File: config.mk
export PLATFORM = ihp-sg13g2
export DESIGN_NAME = shift_reg_universal
export DESIGN_NICKNAME = d
export VERILOG_FILES = /design/src/rtl/shift_reg_universal.sv
export SDC_FILE = /design/constraint.sdc
export NUM_CORES = 1
export LEC_CHECK = 0
export BUFFER_PORTS_ARGS = -buffer_cell sg13g2_buf_2
export CORE_AREA = 18 18 81 84
export CTS_CLUSTER_DIAMETER = 60
export DETAILED_ROUTE_END_ITERATION = 12
export DIE_AREA = 0 0 99 102
export GPL_TIMING_DRIVEN = 1
export HOLD_SLACK_MARGIN = 0.03
export PLACE_DENSITY = 0.67
export SLEW_MARGIN = 0
export SYNTH_ARGS = -nofsm -noshare
export SYNTH_HDL_FRONTEND = slang
export SYNTH_SLANG_ARGS = --single-unit
File: constraint.sdc
create_clock -name clk -period 1.8 [get_ports clk]
set_input_delay 0.45 -clock clk [delete_from_list [all_inputs] [get_ports clk]]
set_output_delay 0.45 -clock clk [all_outputs]
set_load 0.05 [all_outputs]
File: src/rtl/shift_reg_universal.sv
`default_nettype none
// ============================================================================
//  Module   : shift_reg_universal
//  Purpose  : WIDTH-bit universal shift register with clock enable. It can
//             hold, load, shift or rotate in either direction, and clear.
//             A shift counter raises a one-cycle word_done strobe after
//             every WIDTH shift or rotate operations.
//  Revision : 1.0  initial release
// ============================================================================
module shift_reg_universal #(
  parameter int               WIDTH       = 8,
  parameter logic [WIDTH-1:0] RESET_VALUE = '0,
  localparam int              CW          = $clog2(WIDTH + 1)
) (
  input  logic             clk,
  input  logic             reset_n,
  input  logic             en,
  input  logic [2:0]       mode,
  input  logic [WIDTH-1:0] data_in,
  input  logic             ser_in_left,
  input  logic             ser_in_right,
  output logic [WIDTH-1:0] data_out,
  output logic             ser_out_msb,
  output logic             ser_out_lsb,
  output logic [CW-1:0]    shift_count,
  output logic             word_done
);

  localparam logic [2:0] MODE_HOLD  = 3'b000;
  localparam logic [2:0] MODE_LOAD  = 3'b001;
  localparam logic [2:0] MODE_SHL   = 3'b010;
  localparam logic [2:0] MODE_SHR   = 3'b011;
  localparam logic [2:0] MODE_ROL   = 3'b100;
  localparam logic [2:0] MODE_ROR   = 3'b101;
  localparam logic [2:0] MODE_CLEAR = 3'b110;

  // The count value at which the next shift op wraps and fires word_done.
  localparam logic [CW-1:0] LAST_COUNT = CW'(WIDTH - 1);

  logic [WIDTH-1:0] shl_val;
  logic [WIDTH-1:0] shr_val;
  logic [WIDTH-1:0] rol_val;
  logic [WIDTH-1:0] ror_val;
  logic [WIDTH-1:0] next_data;
  logic             shift_op;
  logic             restart;

  // A one-bit register has no interior bits to move: shifts take the serial
  // input directly and rotates leave the bit where it is.
  generate
    if (WIDTH == 1) begin : g_single_bit
      assign shl_val = ser_in_right;
      assign shr_val = ser_in_left;
      assign rol_val = data_out;
      assign ror_val = data_out;
    end else begin : g_multi_bit
      assign shl_val = {data_out[WIDTH-2:0], ser_in_right};
      assign shr_val = {ser_in_left, data_out[WIDTH-1:1]};
      assign rol_val = {data_out[WIDTH-2:0], data_out[WIDTH-1]};
      assign ror_val = {data_out[0], data_out[WIDTH-1:1]};
    end
  endgenerate

  assign ser_out_msb = data_out[WIDTH-1];
  assign ser_out_lsb = data_out[0];

  // Mode decode: next register value and whether this edge counts as a shift
  // op or restarts the count. Hold and the reserved code fall to the default.
  always_comb begin
    next_data = data_out;
    shift_op  = 1'b0;
    restart   = 1'b0;
    if (en) begin
      case (mode)
        MODE_LOAD: begin
          next_data = data_in;
          restart   = 1'b1;
        end
        MODE_SHL: begin
          next_data = shl_val;
          shift_op  = 1'b1;
        end
        MODE_SHR: begin
          next_data = shr_val;
          shift_op  = 1'b1;
        end
        MODE_ROL: begin
          next_data = rol_val;
          shift_op  = 1'b1;
        end
        MODE_ROR: begin
          next_data = ror_val;
          shift_op  = 1'b1;
        end
        MODE_CLEAR: begin
          next_data = RESET_VALUE;
          restart   = 1'b1;
        end
        default: begin
          next_data = data_out;
        end
      endcase
    end
  end

  // Register bank, shift counter and word_done strobe. The strobe is cleared
  // on every edge that is not a wrapping shift op.
  always_ff @(posedge clk or negedge reset_n) begin
    if (!reset_n) begin
      data_out    <= RESET_VALUE;
      shift_count <= '0;
      word_done   <= 1'b0;
    end else begin
      data_out <= next_data;
      if (restart) begin
        shift_count <= '0;
        word_done   <= 1'b0;
      end else if (shift_op) begin
        if (shift_count == LAST_COUNT) begin
          shift_count <= '0;
          word_done   <= 1'b1;
        end else begin
          shift_count <= shift_count + CW'(1);
          word_done   <= 1'b0;
        end
      end else begin
        word_done <= 1'b0;
      end
    end
  end

endmodule
`default_nettype wire

==> summary.md, run 1 <==
| Metric | Value |
|---|---|
| Status | `completed` |
| Routed wire length | `2758 um` |
| IO Count | `31` |
| Synth cell types | `20` |
| Placement Setup Slack | `0.3683 ns` |
| Pwr Total | `0.8107 mW` |
| Post-route ant nets | `0` |
| Top post-synthesis cells by count | `14 x nand2_1, 13 x dfrbpq_1, 13 x o21ai_1` |
| Headroom to the max-slew limit | `0.8803` |
| FF+latch count, synth | `13` |
| Largest net degree at the start of global routing | `9` |
| Syn. warnings | `1` |
| Hold Slack | `0.2719 ns` |
| Routed len/inst | `22.42 um` |
| Sequential share of the synthesized area | `0.4444` |
| Max-fanout violation count | `0` |
| Syn Nets | `104` |
| Post-Route Skew | `0.0008216 ns` |
| Endpoints failing setup | `0` |
| WP data arrival | `1.29 ns` |
| Critical R2R Capture | `shift_count[3]$_DFFE_PN0P_` |
| Most common cell in the netlist | `nand2_1` |
| Crit path required time | `1.85 ns` |
| Die ar. | `0.01010 mm^2` |
| Most frequent CP cell | `buf_1` |
| Tap Count | `0` |
| Max incr delay on CP | `0.24 ns` |
| Routed Metal2 length | `1521 um` |
| Worst min path class | `register to register` |
| Share of the synthesized area in the top cell type | `0.4444` |
| Worst Setup SP | `mode[1]` |
| Critical path type | `primary input to register` |
| Total Routing Usage GR | `0.03974` |
| Post CTS Setup Buffer Count | `0` |
| Final Cell Area | `0.001666 mm^2` |
| RSZ-0062 raised after global routing | `false` |
| Setup TNS | `0 ns` |
| Clock slew at reported path FFs | `0.07 ns` |
| R2R Setup Slk | `1.05 ns` |
| Port bufs | `30` |
| Share of layout cells above drive strength 1 | `0.2764` |
| Worst setup path end | `data_out[4]$_DFFE_PN0P_` |
| Initial core utilization | `0.3575` |
| Most common flop cell mapped by yosys | `dfrbpq_1` |
| Pwr dens | `486.7 mW/mm^2` |
| RR Startpoint | `shift_count[0]$_DFFE_PN0P_` |
| Num CTS Buffers | `3` |
| Fmax | `803.4 MHz` |
| Filler cells | `262` |
| Ant. Diodes | `0` |
| CTS H-tree depth | `1` |
| Tightest Pin Transition | `0.3000 ns` |
| Residual DRC | `0` |
| Final worst path period share | `0.6915` |
| CTS tree | `built` |
| Placed cell areas | `0.001633 mm^2` |
| Post-synth top area cell | `dfrbpq_1` |
| DR iter-0 viols | `48` |
| Reg2Reg Depth | `3` |
| DP HPWL | `2293 um` |
| Ranking of synthesized cells by area | `dfrbpq_1 44%, o21ai_1 8.2%, mux2_1 7.6%, nand2_1 7.1%, a22oi_1 6.8%` |
| Max-slew violations | `0` |
| Row cnt | `17` |
| Clock tree buffer depth | `2` |
| WP buf/inv | `3` |
| Initial antenna violation count | `0` |
| Path length in cells of the critical path | `6` |
| Avg Cell Area, Syn | `16.29 um^2` |
| Metal3 wire length | `1178 um` |
| Crit. End Element | `register` |
| Total Nets Final | `140` |
| Largest fanout on the critical path | `8` |
| Die width | `99 um` |
| Clock root buffer master | `buf_2` |
| Final Worst Setup Slack | `0.5553 ns` |
| Grt ovf | `0` |
| Vias per inst | `5.732` |
| Cell area after synthesis | `0.001433 mm^2` |
| WL Metal4 | `59 um` |
| Number of max-cap violations | `0` |
| Worst path cell trace | `buf_2, buf_1, or3_2, nand3_1, buf_1, o21ai_1` |
| Setup crit start kind | `primary input` |
| DR vias | `705` |
| Crit path max-delay family | `buffers and inverters` |
| CTS sink cnt | `13` |
| GPL Wtd Cong | `0.5064` |
| Core area | `0.004010 mm^2` |
| Hold path startpoint | `shift_count[3]$_DFFE_PN0P_` |
| Post-CTS Hold Fix Bufs | `0` |
| First-pass GRT wire length | `4399 um` |
| DR pass1 iterations | `4` |
| Clock latency of the later-clocked register in the worst-skew pair | `0.17 ns` |
| Max IR drop VDD | `3.558 mV` |
| P&R area growth vs syn | `16.20%` |
| Cells after synthesis | `88` |
| CTS resizes | `0` |
| Die height | `102 um` |
| Final min period | `1.245 ns` |
| Number of global-route vias before repair | `726` |
| Hold Vio Cnt, Final | `0` |
| Leakage | `152.5 nW` |
| Crit-path slowest cell | `nand3_1` |
per-layer routing:
layer   part of all wire  GRT usage  up-vias
Metal1                 -          -      385
Metal2              0.55     0.1048      304
Metal3              0.43    0.05871       16
Metal4             0.021          0        0
Metal5                 0          0        -
flip-flops by register name (all words and copies together), names as in the netlist:
signal / cells
data_out: 8
shift_count: 4
word_done: 1
where the power goes:
group / internal (mW) / switching, mW / total (mW)
logic: 0.0829 / 0.153 / 0.236
clock network: 0.0352 / 0.0561 / 0.0914
registers: 0.451 / 0.0326 / 0.484
final cells by class:
cell class / instances / area [um^2] / area share
multi-input combinational: 66 / 655.0 / 0.3932
clock inverter: 1 / 5.443 / 0.003268
timing repair buffer: 38 / 330.2 / 0.1983
inverter: 2 / 10.89 / 0.006536
clock buffer: 3 / 27.22 / 0.01634
sequential: 13 / 636.9 / 0.3824
through the flow:
| stage | util | std cells |
|---|---|---|
| after CTS | 0.4154 | 123 |
| after floorplan | - | 88 |
| final | 0.4154 | 123 |
| after global placement | 0.4072 | 119 |
| after global routing | 0.4154 | 123 |
| after detailed placement | 0.4072 | 119 |
kinds of logic after synthesis:
group / Yosys count / synth area share
compound gates: 22 / 0.1504
xor+xnor: 2 / 0.02026
buf+inv: 9 / 0.09876
flops: 13 / 0.4444
mux: 6 / 0.07597
simple gates: 36 / 0.2102
worst min path at each step:
stage | end | slack, ns | cells after the start
floorplan | word_done$_DFF_PN0_ | 0.42 | 1
global placement | word_done$_DFF_PN0_ | 0.25 | 1
detailed placement | word_done$_DFF_PN0_ | 0.26 | 1
CTS | word_done$_DFF_PN0_ | 0.28 | 1
global route | word_done$_DFF_PN0_ | 0.30 | 1
finish | word_done$_DFF_PN0_ | 0.27 | 1
layout by cell type (no fill, tap or decap):
master | Yosys | final
buf_2 | 2 | 33
nand2_1 | 14 | 14
o21ai_1 | 13 | 13
dfrbpq_1 | 13 | 13
a22oi_1 | 9 | 9
buf_1 | 3 | 8
nor2_1 | 6 | 6
mux2_1 | 6 | 6
nand3_1 | 4 | 4
nand2b_1 | 4 | 4
inv_1 | 2 | 3
nor2b_1 | 3 | 3
xor2_1 | 1 | 1
nand4_1 | 1 | 1
or2_1 | 1 | 1
or3_2 | 1 | 1
xnor2_1 | 1 | 1
and2_1 | 1 | 1
and3_1 | 1 | 1
(Power assumes the default switching activity.)
==> run 2, diff against run 1 <==
Clock period 1.8 ns to 1.2 ns, I/O delays scaled along.
==> run 2 against run 1 <==
Non-clock buffer count up 1; power up 51%; sequential cell count unchanged; sequential power up 50%; critical path type unchanged; largest power group unchanged.
==> summary.md, run 2 (synthesis gave the netlist of run 1 again) <==
| Metric | Value |
|---|---|
| Status | `completed` |
| Clock latency of the later-clocked register in the worst-skew pair | `0.17 ns (about the same)` |
| Number of global-route vias before repair | `726 (unchanged)` |
| Pwr Total | `1.222 mW (+51%)` |
| Post-route ant nets | `0 (unchanged)` |
| WP data arrival | `0.96 ns (-0.33 ns)` |
| Leakage | `149.9 nW (-1.7%)` |
| Final Worst Setup Slack | `0.2826 ns (-0.2727 ns)` |
| Critical R2R Capture | `shift_count[3]$_DFFE_PN0P_` |
| Port bufs | `30 (unchanged)` |
| Residual DRC | `0 (unchanged)` |
| Largest fanout on the critical path | `8 (unchanged)` |
| Clock slew at reported path FFs | `0.07 ns (about the same)` |
| Crit path required time | `1.24 ns (-0.61 ns)` |
| Vias per inst | `5.790 (+1.0%)` |
| Headroom to the max-slew limit | `0.8779 (-0.002413)` |
| Endpoints failing setup | `0 (unchanged)` |
| Final cell count without fillers | `124 (+0.81%)` |
| Final Cell Area | `0.001677 mm^2 (+0.65%)` |
| Initial core utilization | `0.3575 (unchanged)` |
| Die width | `99 um (unchanged)` |
| Core area | `0.004010 mm^2 (unchanged)` |
| CTS sink cnt | `13 (unchanged)` |
| Hold Slack | `0.2735 ns (+0.001621 ns)` |
| Setup crit start kind | `primary input` |
| DR pass1 iterations | `4 (unchanged)` |
| P&R area growth vs syn | `16.96%` |
| Routed wire length | `2968 um (+7.6%)` |
| Most frequent cells in the layout | `35 x buf_2, 14 x nand2_1, 13 x o21ai_1, 13 x dfrbpq_1, 9 x a22oi_1` |
| Ant. Diodes | `0 (unchanged)` |
| Total Routing Usage GR | `0.04224 (+0.002503)` |
| Clock tree buffer depth | `2 (unchanged)` |
| Hold path startpoint | `shift_count[3]$_DFFE_PN0P_` |
| RR Startpoint | `shift_count[0]$_DFFE_PN0P_` |
| Post-CTS Hold Fix Bufs | `0 (unchanged)` |
| Largest net degree at the start of global routing | `9 (unchanged)` |
| Die height | `102 um (unchanged)` |
| IO Count | `31 (unchanged)` |
| Total Nets Final | `141 (+0.71%)` |
| First-pass GRT wire length | `4658 um (+5.9%)` |
| Max-slew violations | `0 (unchanged)` |
| Reg2Reg Depth | `3 (unchanged)` |
| Commonest non-fill, non-tap cell in the layout | `buf_2` |
| Biggest regs | `data_out (8), shift_count (4), word_done (1)` |
| Dpl cells | `120 (+0.84%)` |
| Max-fanout violation count | `0 (unchanged)` |
| Filler cells | `272 (+3.8%)` |
| Num CTS Buffers | `3 (unchanged)` |
| Final worst path period share | `0.7645` |
| Die ar. | `0.01010 mm^2 (unchanged)` |
| Tap Count | `0 (unchanged)` |
| Placed cell areas | `0.001644 mm^2 (+0.67%)` |
| Setup TNS | `0 ns (unchanged)` |
| CTS resizes | `0 (unchanged)` |
| Final core utilization | `0.4181 (+0.002715)` |
| Critical path type | `primary input to register` |
| Final min period | `0.9174 ns` |
| Hold Vio Cnt, Final | `0 (unchanged)` |
| Pwr dens | `729.1 mW/mm^2 (+50%)` |
| DR vias | `718 (+1.8%)` |
| Grt ovf | `0 (unchanged)` |
| Fmax | `1090 MHz` |
| Hold Path Depth | `1 (unchanged)` |
| DR iter-0 viols | `40 (-17%)` |
| DP HPWL | `2433 um (+6.1%)` |
| Clock root buffer master | `buf_2` |
| Placement Setup Slack | `0.1186 ns (-0.2497 ns)` |
| Worst min path class | `register to register` |
| RSZ-0062 raised after global routing | `false` |
| CTS H-tree depth | `1 (unchanged)` |
| CTS tree | `built` |
| Tightest Pin Transition | `0.3061 ns (+0.006050 ns)` |
| Post CTS Setup Buffer Count | `0 (unchanged)` |
| Max IR drop VDD | `3.671 mV (+3.2%)` |
| Number of max-cap violations | `0 (unchanged)` |
| Share of layout cells above drive strength 1 | `0.2903 (+0.01390)` |
| Routed len/inst | `23.94 um (+6.7%)` |
| R2R Setup Slk | `0.46 ns (-0.59 ns)` |
| Hold Path End | `word_done$_DFF_PN0_` |
| Post-Route Skew | `0.003770 ns (+0.002948 ns)` |
| Largest register FFs | `8 (unchanged)` |
| Register bank with the most flops | `data_out` |
| Crit. End Element | `register` |
| Row cnt | `17 (unchanged)` |
| GPL Wtd Cong | `0.5091 (+0.53%)` |
| Initial antenna violation count | `0 (unchanged)` |
==> run 2: cell types whose count changed in the layout (fill, tap and decap cells not counted), sizes merged <==
cell	previous run	this run
buf	41	42
==> run 2: how the worst max path moves through the flow <==
stage / to / slack [ns] / from / cells after the start
6_report: data_out[6]$_DFFE_PN0P_ / 0.28 / mode[1] / 6
3_5_place_dp: data_out[6]$_DFFE_PN0P_ / 0.12 / mode[1] / 6
3_3_place_gp: shift_count[1]$_DFFE_PN0P_ / 0.14 / mode[1] / 6
5_1_grt: shift_count[1]$_DFFE_PN0P_ / 0.22 / mode[1] / 6
2_1_floorplan: shift_count[3]$_DFFE_PN0P_ / 0.08 / mode[1] / 5
4_1_cts: ser_out_lsb / 0.29 / data_out[0]$_DFFE_PN0P_ / 1
==> run 2: final cells by class <==
type | count | area, um^2 | area share
clock buffer | 3 | 27.22 | 0.01623
clock inverter | 1 | 5.443 | 0.003247
inverter | 2 | 10.89 | 0.006493
multi-input combinational | 66 | 655.0 | 0.3907
sequential | 13 | 636.9 | 0.3799
timing repair buffer | 39 | 341.1 | 0.2035
==> run 2: critical path: stages <==
cell	delay, ns
buf_2	0.09
or3_2	0.18
nand3_1	0.07
buf_1	0.17
nand2_1	0.09
o21ai_1	0.05
==> run 2: report_power, final <==
part | internal, mW | switching, mW
registers | 0.677 | 0.0509
logic | 0.126 | 0.234
clock network | 0.0527 | 0.0824
total | 0.855 | 0.367
==> run 2: layer usage <==
| metal | vias up | wire length [um] | GRT usage |
|---|---|---|---|
| Metal1 | 385 | - | - |
| Metal5 | - | 0 | 0 |
| Metal3 | 10 | 1229 | 0.06094 |
| Metal4 | 0 | 43 | 0 |
| Metal2 | 323 | 1696 | 0.1133 |
==> run 3, diff against run 2 <==
Settings changed: PLACE_DENSITY 0.67 to 0.7.
Clock period 1.2 ns to 0.8 ns, I/O delays scaled along.
==> run 3 against run 2 <==
Clock skew increased by 0.00096 ns; via count increased by 5.7%; global-route usage increased by 0.063 points; routed wire length increased by 0.91%; clock-buffer cell count unchanged; sequential power increased by 51%; clock power increased by 49%; critical endpoint is now shift_count[3]$_DFFE_PN0P_.
==> summary.md, run 3 (synthesis gave the netlist of run 1 again) <==
| Metric | Value |
|---|---|
| Status | `completed` |
| Num CTS Buffers | `3 (unchanged)` |
| CTS sink cnt | `13 (unchanged)` |
| CTS H-tree depth | `1 (unchanged)` |
| CTS tree | `built` |
| Post-Route Skew | `0.004725 ns (+0.0009558 ns)` |
| Leakage | `144.2 nW (-3.8%)` |
| Tap Count | `0 (unchanged)` |
| Fmax | `1297 MHz` |
| Total Routing Usage GR | `0.04287 (+0.0006258)` |
| Endpoints failing setup | `0 (unchanged)` |
| Crit-path slowest cell | `nand4_1` |
| DR iter-0 viols | `51 (+28%)` |
| Most frequent cells in the layout | `27 x buf_2, 13 x o21ai_1, 12 x nand2_1, 12 x buf_4, 11 x buf_1` |
| Hold Vio Cnt, Final | `0 (unchanged)` |
| Clock latency of the later-clocked register in the worst-skew pair | `0.17 ns (about the same)` |
| Ant. Diodes | `0 (unchanged)` |
| Max incr delay on CP | `0.18 ns (about the same)` |
| Max-fanout violation count | `0 (unchanged)` |
| Post CTS Setup Buffer Count | `0 (unchanged)` |
| CTS resizes | `0 (unchanged)` |
| Commonest non-fill, non-tap cell in the layout | `buf_2` |
| Routed Metal2 length | `1711 um (+0.88%)` |
| Headroom to the max-slew limit | `0.9421 (+0.06420)` |
| Core area | `0.004010 mm^2 (unchanged)` |
| Final min period | `0.7713 ns` |
| Largest fanout on the critical path | `6 (-2)` |
| Routed wire length | `2995 um (+0.91%)` |
| Post-route ant nets | `0 (unchanged)` |
| Biggest regs | `data_out (8), shift_count (4), word_done (1)` |
| Share of layout cells above drive strength 1 | `0.3835 (+0.09314)` |
| Metal3 wire length | `1156 um (-5.9%)` |
| Max IR drop VDD | `3.707 mV (+0.99%)` |
| Crit path required time | `0.86 ns (-0.38 ns)` |
| Die height | `102 um (unchanged)` |
| Number of max-cap violations | `0 (unchanged)` |
| Setup TNS | `0 ns (unchanged)` |
| Initial antenna violation count | `0 (unchanged)` |
| Setup crit start kind | `primary input` |
| IO Count | `31 (unchanged)` |
| Port bufs | `30 (unchanged)` |
| DR pass1 iterations | `4 (unchanged)` |
| Die width | `99 um (unchanged)` |
| Max-slew violations | `0 (unchanged)` |
| WP buf/inv | `1 (-1)` |
| WL Metal4 | `127 um (+200%)` |
| Vias per inst | `5.707 (-1.4%)` |
| Clock slew at reported path FFs | `0.07 ns (about the same)` |
| Largest net degree at the start of global routing | `9 (unchanged)` |
| Die ar. | `0.01010 mm^2 (unchanged)` |
| DR vias | `759 (+5.7%)` |
| Largest register FFs | `8 (unchanged)` |
| First-pass GRT wire length | `4687 um (+0.62%)` |
| RSZ-0062 raised after global routing | `false` |
| Grt ovf | `0 (unchanged)` |
| Worst min path class | `primary input to async pin` |
| Clock root buffer master | `buf_2` |
| Final worst path period share | `0.9641` |
| GPL Wtd Cong | `0.5278 (+3.7%)` |
| Register bank with the most flops | `data_out` |
| Tightest Pin Transition | `0.1451 ns (-0.1610 ns)` |
| Critical path type | `primary input to register` |
| Pwr dens | `1036 mW/mm^2 (+42%)` |
| Total Nets Final | `150 (+6.4%)` |
| Clock tree buffer depth | `2 (unchanged)` |
| Worst path cell trace | `buf_2, xor2_1, nand4_1, or2_1, and3_1` |
| Hold Slack | `0.2545 ns (-0.01897 ns)` |
| Crit path max-delay family | `simple AND/OR/NAND/NOR gates` |
| Number of global-route vias before repair | `751 (+3.4%)` |
| Routed len/inst | `22.52 um (-5.9%)` |
| Residual DRC | `0 (unchanged)` |
| Crit. End Element | `register` |
| Post-CTS Hold Fix Bufs | `0 (unchanged)` |
| Row cnt | `17 (unchanged)` |
| DP HPWL | `2470 um (+1.5%)` |
| Initial core utilization | `0.3575 (unchanged)` |
| WP data arrival | `0.83 ns (-0.13 ns)` |
| P&R area growth vs syn | `29.24%` |
run 3: final timing paths:
kind                                       startpoint                         end  slack (ns)  cells after the start
max                                           mode[1]  shift_count[3]$_DFFE_PN0P_        0.03                      5
min                                           reset_n     data_out[7]$_DFFE_PN0P_        0.25                      1
max reg2reg                shift_count[1]$_DFFE_PN0P_  shift_count[3]$_DFFE_PN0P_        0.08                      3
min reg2reg                shift_count[3]$_DFFE_PN0P_         word_done$_DFF_PN0_        0.28                      1
max in group asynchronous                     reset_n  shift_count[2]$_DFFE_PN0P_        0.38                      2
min in group clk                           data_in[3]     data_out[3]$_DFFE_PN0P_        0.26                      3
run 3: routing by layer:
metal | GRT usage | up-vias | part of all wire
Metal5 | 0 | - | 0
Metal4 | 0 | 0 | 0.042
Metal3 | 0.05909 | 17 | 0.39
Metal2 | 0.1185 | 339 | 0.57
Metal1 | - | 403 | -
run 3: cell type report:
type | instances | area [um^2]
clock inverter | 1 | 5.443
multi-input combinational | 66 | 662.3
fill | 254 | 2157
sequential | 13 | 651.4
clock buffer | 3 | 27.22
timing repair buffer | 48 | 495.3
inverter | 2 | 10.89
run 3: through the flow:
step / cells / power, mW / cell area (um^2) / setup slack (ns) / utilization
6_report: 133 / 1.919 / 1853 / 0.02874 / 0.4620
5_1_grt: 133 / 2.011 / 1853 / 0.001056 / 0.4620
4_1_cts: 133 / 1.869 / 1782 / 0.002679 / 0.4443
3_5_place_dp: 129 / 1.676 / 1749 / -0.1661 / 0.4362
3_3_place_gp: 129 / 1.661 / 1749 / -0.1309 / 0.4362
2_1_floorplan: 88 / 1.495 / 1455 / -0.2134 / -
run 3: report_power, final:
part           internal [mW]  switching (mW)
registers               1.03          0.0738
logic                  0.247           0.366
clock network         0.0790           0.122
total                   1.36           0.562
